## src/rtl/nibble_shift_pkg.sv

```systemverilog
// Shared types and defaults for the nibble_shift_out serial readout engine.
package nibble_shift_pkg;

    localparam int unsigned NIBBLE_W        = 4;
    localparam int unsigned NIBBLES_DEFAULT = 4;
    localparam int unsigned DIV_DEFAULT     = 2;

    typedef enum logic [2:0] {
        IDLE,
        LOW,
        HIGH,
        LATCH,
        DONE
    } state_t;

endpackage

```

## src/rtl/nibble_shift_out_if.sv

```systemverilog
// Request/serial-output bundle for nibble_shift_out; master = requester, slave = engine.
interface nibble_shift_out_if
    import nibble_shift_pkg::*;
#(
    parameter int unsigned NIBBLES = NIBBLES_DEFAULT
);

    logic                          start;
    logic [NIBBLE_W*NIBBLES-1:0]   data_in;
    logic                          busy;
    logic                          done;
    logic                          sclk;
    logic                          sdat;
    logic                          slatch;

    modport master (
        output start, data_in,
        input  busy, done, sclk, sdat, slatch
    );

    modport slave (
        input  start, data_in,
        output busy, done, sclk, sdat, slatch
    );

endinterface

```

## src/rtl/nibble_shift_out_sclk_divider.sv

```systemverilog
// Phase timer: tick marks the last cycle of each DIV-cycle sclk phase.
module sclk_divider
    import nibble_shift_pkg::*;
#(
    parameter int unsigned DIV = DIV_DEFAULT
) (
    input  logic clk,
    input  logic rst,
    input  logic en,
    output logic tick
);

    localparam int unsigned W = $clog2(DIV + 1);

    logic [W-1:0] cnt;

    assign tick = en && (cnt == W'(DIV - 1));

    // Wrapping on tick restarts the count at every phase change.
    always_ff @(posedge clk) begin
        if (rst || !en || tick)
            cnt <= '0;
        else
            cnt <= cnt + W'(1);
    end

endmodule

```

## src/rtl/nibble_shift_out.sv

```systemverilog
// Captures NIBBLES 4-bit digits and shifts them out on sclk/sdat/slatch.
// Define NIBBLE_SHIFT_LSB_FIRST_EN to send bit 0 first (default: MSB first).
module nibble_shift_out
    import nibble_shift_pkg::*;
#(
    parameter int unsigned NIBBLES = NIBBLES_DEFAULT,
    parameter int unsigned DIV     = DIV_DEFAULT
) (
    input  logic               clk,
    input  logic               rst,
    nibble_shift_out_if.slave  bus
);

    localparam int unsigned B   = NIBBLE_W * NIBBLES;
    localparam int unsigned BCW = $clog2(B + 1);

    state_t          state;
    logic [B-1:0]    sreg;
    logic [BCW-1:0]  bitcnt;
    logic            busy_r;
    logic            done_r;
    logic            sclk_r;
    logic            slatch_r;
    logic            tick;

    sclk_divider #(.DIV(DIV)) u_div (
        .clk  (clk),
        .rst  (rst),
        .en   (busy_r),
        .tick (tick)
    );

    // sdat is taken straight from the outgoing end of the shift register;
    // clearing sreg on entry to LATCH forces sdat low there and in IDLE.
`ifdef NIBBLE_SHIFT_LSB_FIRST_EN
    assign bus.sdat = sreg[0];
`else
    assign bus.sdat = sreg[B-1];
`endif

    assign bus.busy   = busy_r;
    assign bus.done   = done_r;
    assign bus.sclk   = sclk_r;
    assign bus.slatch = slatch_r;

    always_ff @(posedge clk) begin
        if (rst) begin
            state    <= IDLE;
            sreg     <= '0;
            bitcnt   <= '0;
            busy_r   <= 1'b0;
            done_r   <= 1'b0;
            sclk_r   <= 1'b0;
            slatch_r <= 1'b0;
        end else begin
            case (state)
                IDLE: begin
                    done_r <= 1'b0;
                    if (bus.start) begin
                        sreg   <= bus.data_in;
                        bitcnt <= BCW'(B);
                        busy_r <= 1'b1;
                        sclk_r <= 1'b0;
                        state  <= LOW;
                    end
                end
                LOW: begin
                    if (tick) begin
                        sclk_r <= 1'b1;
                        state  <= HIGH;
                    end
                end
                HIGH: begin
                    if (tick) begin
                        bitcnt <= bitcnt - BCW'(1);
                        sclk_r <= 1'b0;
                        if (bitcnt != BCW'(1)) begin
`ifdef NIBBLE_SHIFT_LSB_FIRST_EN
                            sreg <= sreg >> 1;
`else
                            sreg <= sreg << 1;
`endif
                            state <= LOW;
                        end else begin
                            sreg     <= '0;
                            slatch_r <= 1'b1;
                            state    <= LATCH;
                        end
                    end
                end
                LATCH: begin
                    if (tick) begin
                        slatch_r <= 1'b0;
                        busy_r   <= 1'b0;
                        done_r   <= 1'b1;
                        state    <= DONE;
                    end
                end
                DONE: begin
                    done_r <= 1'b0;
                    state  <= IDLE;
                end
                default: state <= IDLE;
            endcase
        end
    end

endmodule

```

## src/flat_wrapper.sv

```systemverilog
// flat-port wrapper written by rule: the top's interface ports become plain ports
module nibble_shift_out_flat import nibble_shift_pkg::*;
#(
    parameter int unsigned NIBBLES = NIBBLES_DEFAULT,
    parameter int unsigned DIV     = DIV_DEFAULT
)
  (clk, rst, bus_start, bus_data_in, bus_busy, bus_done, bus_sclk, bus_sdat, bus_slatch);
  nibble_shift_out_if #(.NIBBLES(NIBBLES)) bus_i ();
  input  logic clk;
  input  logic rst;
  input wire logic [$bits(bus_i.start)-1:0] bus_start;
  input wire logic [$bits(bus_i.data_in)-1:0] bus_data_in;
  output wire logic [$bits(bus_i.busy)-1:0] bus_busy;
  output wire logic [$bits(bus_i.done)-1:0] bus_done;
  output wire logic [$bits(bus_i.sclk)-1:0] bus_sclk;
  output wire logic [$bits(bus_i.sdat)-1:0] bus_sdat;
  output wire logic [$bits(bus_i.slatch)-1:0] bus_slatch;
  assign bus_i.start = bus_start;
  assign bus_i.data_in = bus_data_in;
  assign bus_busy = bus_i.busy;
  assign bus_done = bus_i.done;
  assign bus_sclk = bus_i.sclk;
  assign bus_sdat = bus_i.sdat;
  assign bus_slatch = bus_i.slatch;
  nibble_shift_out #(.NIBBLES(NIBBLES), .DIV(DIV)) u_core (.clk(clk), .rst(rst), .bus(bus_i));
endmodule
```

## config.mk

```make
export PLATFORM = ihp-sg13g2
export DESIGN_NAME = nibble_shift_out_flat
export DESIGN_NICKNAME = d
export VERILOG_FILES = /design/src/rtl/nibble_shift_pkg.sv /design/src/rtl/nibble_shift_out_if.sv /design/src/rtl/nibble_shift_out_sclk_divider.sv /design/src/rtl/nibble_shift_out.sv /design/src/flat_wrapper.sv
export SDC_FILE = /design/constraint.sdc
export NUM_CORES = 1
export LEC_CHECK = 0
export ABC_AREA = 0
export BUFFER_PORTS_ARGS = -buffer_cell sg13g2_buf_4
export CAP_MARGIN = 20
export CORE_UTILIZATION = 45
export DETAILED_ROUTE_END_ITERATION = 10
export PLACE_DENSITY_LB_ADDON = 0.05
export SETUP_SLACK_MARGIN = 0.02
export SLEW_MARGIN = 5
export SYNTH_ARGS = -nofsm -noshare
export SYNTH_HDL_FRONTEND = slang
export SYNTH_SLANG_ARGS = --single-unit
```

## constraint.sdc

```tcl
create_clock -name clk -period 1.7 [get_ports clk]
set_input_delay 0.51 -clock clk [delete_from_list [all_inputs] [get_ports clk]]
set_output_delay 0.51 -clock clk [all_outputs]
set_load 0.02 [all_outputs]
```

# After elaboration in Yosys (flattened, before gate mapping)
# Cells that the tools add are included.
[totals]
ff_bits = 30
latchBits = 0
ram_bits = 0
rom_bits = 0
inputBits = 19
out_inout_bits = 5
elab_cells = 61
n_memories = 0
[classes]
n_addsub = 2
mul = 0
div = 0
n_lt_le_gt_ge = 0
n_eq_ne = 11
shifts = 0
n_mux = 23
bitwise_logic = 0
reduce_logical = 17
[op_table]
columns = ["operator", "count"]
rows = [
  ["16-bit 2-to-1 mux", 3],
  ["16-bit case mux with 2 select lines", 1],
  ["3-bit 2-to-1 mux", 4],
  ["3-bit case mux with 4 select lines", 1],
  ["4-bit AND reduction", 3],
  ["5-bit 2-to-1 mux", 2],
  ["2-bit inequality test (second input constant)", 5],
  ["5-bit case mux with 2 select lines", 1],
  ["2-bit nonzero test", 4],
  ["3-bit by 2-bit == test with 1-bit output (second input constant)", 2],
  ["1-bit 2-to-1 mux", 6],
  ["1-bit case mux with 2 select lines", 3],
  ["3-bit AND reduction", 2],
  ["5-bit by 1-bit inequality test with 1-bit output (second input constant)", 1],
  ["5-bit by 1-bit subtractor with 5-bit output (second input constant)", 1],
  ["3-bit by 1-bit == test with 1-bit output (second input constant)", 1],
  ["3-bit == test (second input constant)", 1],
  ["3-bit zero test", 1],
  ["1-bit case mux with 3 select lines", 1],
  ["3-bit nonzero test", 1],
  ["2-bit by 1-bit adder with 2-bit output (second input constant)", 1],
  ["2-bit by 1-bit == test with 1-bit output (second input constant)", 1],
  ["1-bit logical OR", 2],
  ["2-bit 2-to-1 mux", 1],
  ["4 further kinds", 4],
]

# Logic depth before layout (Yosys ltp)
# Gate-level depths: netlist of the first run.
[logic_depth]
word_depth = 4
mapped_depth = 7
mapped_depth_nobuf = 4

# Hierarchy
# Synthesis of the first run repeated with hierarchy kept, for this count alone.
[unflattened]
cells_unflattened = 169
hier_area_um2 = 2833.9
[modules_own_cells]
columns = ["mod", "instances", "cells_per_inst", "area_per_inst_um2", "seq_area_each_um2"]
rows = [
  ["nibble_shift_out", 1, 161, 2672.4, 1371.7],
  ["sclk_divider", 1, 8, 161.5, 98.0],
]

# Worst setup path before layout of the first run
# No wires, ideal clock.
[synth_path]
kind = "in2reg"
startpoint = "input port bus_start"
endpoint = "register u_core.sreg[10]"
setup_ps = 138
t_arrival_ps = 991
required_time_ps = 1562
slack_ps = 571
stages = 5
n_path_buf = 1
path_cell_list = "nand2b_1 o21ai_1 nand2_2 buf_4 a221oi_1"
[synth_via]
elab_chain_len = 2
[synth_rtl]
columns = ["element", "line_no", "source"]
rows = [
  ["start: declaration", "flat_wrapper.sv:11", "input wire logic [$bits(bus_i.start)-1:0] bus_start;"],
  ["2-bit inequality test (no line)", "--", ""],
  ["3-bit AND reduction (no line)", "--", ""],
  ["end signal: assignment", "nibble_shift_out.sv:60", "sreg <= bus.data_in;"],
  ["end signal: assignment", "nibble_shift_out.sv:81", "sreg <= sreg << 1;"],
  ["end: declaration", "nibble_shift_out.sv:18", "logic [B-1:0] sreg;"],
]
# Every way passes these cells.
# A chain may end at the register's enable or synchronous reset.

# Worst setup path after layout of the first run
[layout_path]
startpoint = "register u_core.state[1]"
endpoint = "register u_core.sreg[12]"
[layout_via]
elab_chain_len = 3
word_cells_on_any_way = 7
classes_between = "eq/ne (3); mux (1); reduce/logical (3)"
[layout_rtl]
columns = ["element", "line_no", "source"]
rows = [
  ["start: declaration", "nibble_shift_out.sv:17", "state_t state;"],
  ["start signal: assignment", "nibble_shift_out.sv:48", "state <= IDLE;"],
  ["start signal: assignment", "nibble_shift_out.sv:64", "state <= LOW;"],
  ["start signal: assignment", "nibble_shift_out.sv:70", "state <= HIGH;"],
  ["3-bit by 2-bit == test with 1-bit output or 3-bit zero test (tied branches)", "nibble_shift_out.sv:56", "case (state)"],
  ["2-bit inequality test (no line) or 2-bit nonzero test (tied branches)", "--", ""],
  ["3-bit AND reduction (no line)", "--", ""],
]
# Several ways; a longest one is shown, not always the timed one.

==> out/metrics.yaml, run 1 <==
critical_path:
  end_kind: "register"
  cp_data_arrival_time_ps: 1430
  crit_fanout: 8
  crit_required_ps: 1770
  start_kind: "register"
  crit_type: "register to register"
outcome:
  status: "finished, final reports clean"
routing:
  wl_um: 5950
  metal3WireLength_um: 2580
  drt-initial-drc-count: 71
  vias: 1638
  drc: 0
  drtAntennaViolNets: 0
  dr.pass1.iters: 4
  wl_per_cell_um: 22.3
  vias_per_cell: 6.13
  wl_metal4_um: 186
  top_layer: "Metal4"
  wl_metal2_um: 3180
clock_tree:
  htreeDepth: 3
  tritoncts: "done"
  ctsHoldBuffers: 0
  cts_setup_buffers: 0
  root_buffer: "buf_4"
  cts_resized: 0
  clkTransAtPathRegs_ps: 40
  clk_latency_ps: 220
  cts_made_buffers: 9
  clock_path_buffers: 2
  cts.sinks: 30
synth:
  syn_area_per_cell_um2: 15.8
  synthFlopType: "dfrbpq_1"
  synth.most_common_cell: "dfrbpq_1"
  synthCells: 201
  ys_ff_latch: 30
  synth_warnings: 1
  netlist_top_cells_area: "dfrbpq_1, a221oi_1, o21ai_1"
  synth_common_cells: "dfrbpq_1, o21ai_1, inv_1"
  synth_seq_area_share_pct: 46.3
  netlist_area_um2: 3180
  yosysTopAreaCell: "dfrbpq_1"
  synth_cell_types: 32
  synth.top_cell.area_share_pct: 46.3
die:
  core_um2: 6630
  rows: 21
  die_x_um: 119
  num_tap_cells: 0
  start_util_pct: 47.9
  io_pins: 24
  die_y_um: 119
  die_area_um2: 14200
timing:
  fmax_mhz: 734
  setup_viol: 0
  finalHoldViolCount: 0
  drv_fanout: 0
  worstMarginPinSlew_ps: 266
  relSlewSlack_pct: 89.4
  rsz0062_at_grt: "no"
  tns_ps: 0
  fin_skew_ps: 4.97
  drv_slew: 0
  finalCritPeriodShare_pct: 80.2
  period_minus_slack_ps: 1360
  worst_slack_ps: 337
power_and_ir_drop:
  swShare_pct: 17.0
  combPwrFrac_pct: 8.6
  intPower_uw: 1250
  power_frac_clock_pct: 24.2
  power.switching_uw: 256
  cellPowerDensity_nw_per_um2: 394
  sequentialPowerShare_pct: 67.3
  p_leak_uw: 0.185
  peakVddDrop_v: 0.00612
grt:
  antenna_found_initial: 0
  groute.usage.overall_pct: 6.31
  grt-ovfl-total: 0
  first_global_vias: 1645
  grt_pass1_wl_um: 9850
  grt_max_degree: 9
layout:
  final_nets: 286
  multi_input_area_um2: 1370
  fill_cells: 396
  drive_above_1_share_pct: 15.0
  syn2layout_area_growth_pct: 20.7
  fin_util_pct: 57.9
  antenna_cells: 0
  seqCellArea_um2: 1470
hold_path:
  worstHoldPathType: "register to register"
placement:
  port-buffer-count: 23
  place_ws_ps: 323
  finalWeightedCongestion: 0.466
  dp_hpwl_um: 4710
run:
  maxCapViolCount: 0
## state kept, by name (all words and copies together), names as in the netlist
register           cells
u_core.bus.done        1
u_core.bus.sclk        1
u_core.bitcnt          5
u_core.bus.slatch      1
u_core.state           3
u_core.sreg           16
u_core.u_div.cnt       2
u_core.bus.busy        1
## through the flow
step / instance area (µm²) / total power (µW) / std cells / hold WS (ps)
2_1_floorplan: 3390 / 1110 / 230 / 239
3_3_place_gp: 3690 / 1150 / 256 / 250
3_5_place_dp: 3690 / 1150 / 256 / 261
4_1_cts: 3840 / 1520 / 267 / 271
5_1_grt: 3840 / 1580 / 267 / 293
6_report: 3840 / 1510 / 267 / 265
## kinds of logic (layout without fill, tap and decap cells)
logic type	count (synthesis)	count (layout)	share of synthesized area [%]
AND/OR/NAND/NOR	78	78	25.0
AO/OA/AOI/OAI	51	51	17.5
buffers and inverters	40	77	10.4
flip-flops	30	30	46.3
other	1	30	0.228
multiplexers	1	1	0.628
## worst paths after layout
path	from	end	slack (ps)	cells after the start
worst min register to register	u_core.u_div.cnt[0]	u_core.u_div.cnt[0]	270	1
worst min-delay path	u_core.u_div.cnt[0]	u_core.u_div.cnt[0]	270	1
worst max-delay path	u_core.state[1]	u_core.sreg[12]	340	6
worst max register to register	u_core.state[1]	u_core.sreg[12]	340	6
## cell usage in the layout, fill, tap and decap left out
cell type / count
a21o_1: 1
a21oi_1: 8
a221oi_1: 16
a22oi_1: 1
and2_1: 2
and3_1: 15
buf_1: 22
buf_4: 32
dfrbpq_1: 30
inv_1: 22
inv_16: 1
mux2_2: 1
nand2_1: 4
nand2_2: 1
nand2b_1: 3
nand3_1: 19
nand3b_1: 1
nand4_1: 2
nor2_1: 7
nor2_2: 1
nor2b_1: 2
nor3_1: 8
nor4_1: 4
nor4_2: 1
o21ai_1: 25
or2_1: 4
or3_1: 1
or3_2: 2
or4_2: 1
tiehi: 30
## metal layers
| metal | vias up | track usage, % |
|---|---|---|
| Metal5 | - | 0 |
| Metal2 | 745 | 16.7 |
| Metal4 | 0 | 0 |
| Metal3 | 43 | 9.48 |
| Metal1 | 850 | - |
## worst max-delay path, stage by stage, from the launching register on
cell and delay, ps:
dfrbpq_1 350, buf_1 210, nand2b_1 120, o21ai_1 100, buf_1 170, and3_1 120
a221oi_1 140
## layout make-up
cell class,count,share of cell area (%)
Inverter,21,3.74
Tie cell,30,5.68
Sequential cell,30,38.3
Timing Repair Buffer,45,12.9
Clock inverter,2,0.284
Clock buffer,9,3.41
Multi-Input combinational cell,130,35.7
## power groups by stage
stage / Clock [µW] / Sequential [µW] / Combinational, µW
after global routing: 423 / 1020 / 144
after floorplan: 0 / 1020 / 84.4
after global placement: 0 / 1020 / 125
after CTS: 380 / 1020 / 128
after detailed placement: 0 / 1030 / 128
final: 365 / 1020 / 129
Power figures use the tool's default switching activity.
==> run 2: changes to the inputs <==
ABC_AREA = 1   (was 0)
clock period = 1.4 ns   (was 1.7 ns; I/O delays follow)
==> run 2 against run 1 <==
  * First-iteration DRC count increased by 8.5%
  * Sequential power up 52%
  * Core utilization shrank 0.17 points
  * Sequential cell count unchanged
  * Wire length is 13% lower
  * Die area up 0.44%
  * Combinational power increased to 7.2 times the previous value
  * Critical endpoint is now u_core.bitcnt[2]
  * Largest cell class unchanged
==> out/metrics.yaml, run 2 <==
routing:
  drtAntennaViolNets: 0  # unchanged
  vias: 1450  # -11%
  dr.pass1.iters: 4  # unchanged
  wl_metal2_um: 3050  # -4.2%
  vias_per_cell: 4.92  # -20%
  wl_metal4_um: 33  # -82%
  drt-initial-drc-count: 77  # +8.5%
  drc: 0  # unchanged
  wl_um: 5190  # -13%
  metal3WireLength_um: 2110  # -18%
  wl_per_cell_um: 17.6  # -21%
layout:
  reg_top3: "u_core.sreg x16, u_core.bitcnt x5, u_core.state x3"
  multi_input_area_um2: 1430  # +4.2%
  antenna_cells: 0  # unchanged
  drive_above_1_share_pct: 19.7  # +4.7 points
  final_nets: 314  # +9.8%
  top_register: "u_core.sreg"
  fill_cells: 396  # unchanged
  seqCellArea_um2: 1470  # unchanged
  layout_common_cells: "nand2_1, nor2_1, buf_4"
  largest_reg_flops: 16  # unchanged
  layout_commonest_cell: "nand2_1"
  syn2layout_area_growth_pct: 20.3
die:
  die_x_um: 119  # +0.22%
  io_pins: 24  # unchanged
  start_util_pct: 47.9  # about the same
  core_um2: 6670  # +0.57%
  rows: 21  # unchanged
  num_tap_cells: 0  # unchanged
  die_y_um: 119  # +0.22%
  die_area_um2: 14200  # +0.44%
power_and_ir_drop:
  cellPowerDensity_nw_per_um2: 762  # +94%
  p_leak_uw: 0.190  # +2.4%
  power_uw: 2930  # +94%
  peakVddDrop_v: 0.00518  # -15%
clock_tree:
  htreeDepth: 3  # unchanged
  cts_setup_buffers: 0  # unchanged
  clk_latency_ps: 220  # about the same
  cts_made_buffers: 9  # unchanged
  cts.sinks: 30  # unchanged
  ctsHoldBuffers: 0  # unchanged
  cts_resized: 0  # unchanged
  clkTransAtPathRegs_ps: 40  # about the same
  clock_path_buffers: 2  # unchanged
  tritoncts: "done"
  root_buffer: "buf_4"
critical_path:
  slowest_stage: "buf_1"
  start_kind: "register"
  crit_fanout: 8  # unchanged
  cp_data_arrival_time_ps: 1290  # -140 ps
  end_kind: "register"
  path_delay_family: "buffers and inverters"
  crit_required_ps: 1500  # -270 ps
  crit_type: "register to register"
  crit_chain: "inv_2, nor3_2, buf_1, buf_1, o21ai_1, nand2_1, nand2_1, nor2_1"
  crit_buf_inv: 3  # +1
  max_stage_delay_ps: 210  # -140 ps
  rrSetupSlack_ps: 220  # -120 ps
synth:
  ys_ff_latch: 30  # unchanged
  synth_comb_area_leader: "simple AND/OR/NAND/NOR gates"
  synth-compound-area-share_pct: 4.26  # -13 points
  synthCells: 227  # +13%
  yosysTopAreaCell: "dfrbpq_1"
  netlist_top_cells_area: "dfrbpq_1, nand2_1, nor2_1"
  synth.top_cell.area_share_pct: 46.0  # -0.29 points
  synth_common_cells: "nand2_1, nor2_1, dfrbpq_1"
  synthFlopType: "dfrbpq_1"
  synth_xor_area_share_pct: 0  # unchanged
  synth_warnings: 1  # unchanged
  synth_seq_area_share_pct: 46.0  # -0.29 points
  netlist_area_um2: 3200  # +0.63%
  muxShareOfSynthArea_pct: 0  # -0.63 points
  synth_cell_types: 24  # -25%
  syn_area_per_cell_um2: 14.1  # -11%
  synth-simple-area-share_pct: 40.4  # +15 points
  synth.most_common_cell: "nand2_1"
grt:
  grt_pass1_wl_um: 8700  # -12%
  antenna_found_initial: 0  # unchanged
  groute.usage.overall_pct: 5.62  # -0.70 points
  grt_max_degree: 9  # unchanged
  grt-ovfl-total: 0  # unchanged
  first_global_vias: 1521  # -7.5%
timing:
  drv_fanout: 0  # unchanged
  tns_ps: 0  # unchanged
  finalHoldViolCount: 0  # unchanged
  fmax_mhz: 844  # +15%
  setup_viol: 0  # unchanged
  relSlewSlack_pct: 91.8  # +2.4 points
  finalCritPeriodShare_pct: 84.6  # +4.4 points
  drv_slew: 0  # unchanged
  fin_skew_ps: 3.40  # -1.57 ps
  period_minus_slack_ps: 1180  # -178 ps
  rsz0062_at_grt: "no"
  worstMarginPinSlew_ps: 206  # -60.0 ps
outcome:
  status: "finished, final reports clean"
placement:
  port-buffer-count: 23  # unchanged
  dp_hpwl_um: 4090  # -13%
  finalWeightedCongestion: 0.456  # -2.2%
run:
  maxCapViolCount: 0  # unchanged
hold_path:
  worstHoldPathType: "register to register"
run 2: worst reg2reg max path: stages, from the launching register on:
cell and delay (ps):
dfrbpq_1 200, inv_2 70, nor3_2 160, buf_1 210, buf_1 180, o21ai_1 80, nand2_1 50, nand2_1 50
nor2_1 50
run 2: where the power goes:
part           switching (µW)  internal, µW
Sequential               69.5          1490
Combinational             562           366
Clock                     209           239
Total                     841          2090
run 2: cell type report:
class | instances | area share [%]
flip-flops and latches | 30 | 38.2
multi-input cells | 161 | 37.1
repair buffers | 37 | 11.6
tie cells | 30 | 5.66
inverters | 26 | 3.77
clock buffers | 9 | 3.40
clock inverters | 2 | 0.283
run 2: final timing paths:
| check | from | end | cells past startpoint |
|---|---|---|---|
| worst min register to register | u_core.u_div.cnt[0] | u_core.u_div.cnt[0] | 1 |
| worst min-delay path | u_core.u_div.cnt[0] | u_core.u_div.cnt[0] | 1 |
| worst max register to register | u_core.state[1] | u_core.bitcnt[2] | 8 |
| worst max-delay path | u_core.state[1] | u_core.bitcnt[2] | 8 |
run 2: routing by layer:
metal | global-route usage, % | part of all wire, % | vias up
Metal5 | 0 | 0 | -
Metal2 | 15.0 | 59 | 601
Metal1 | - | - | 835
Metal3 | 8.23 | 41 | 14
Metal4 | 0 | 0.64 | 0
run 2: kinds of logic (layout without fill, tap and decap cells):
family / Yosys count / in the layout
and+or+nand+nor: 147 / 147
AOI/OAI and AO/OA: 14 / 14
buffers and inverters: 35 / 74
DFF: 30 / 30
other: 1 / 30
run 2: per-stage QoR:
stage,cell area [µm²],std cells,worst slack [ps],util (%),hold WS [ps]
floorplan,3410,256,308,-,257
global placement,3710,284,101,55.6,274
detailed placement,3710,284,87.5,55.6,279
CTS,3850,295,206,57.7,290
global route,3850,295,72.6,57.7,312
finish,3850,295,216,57.7,285
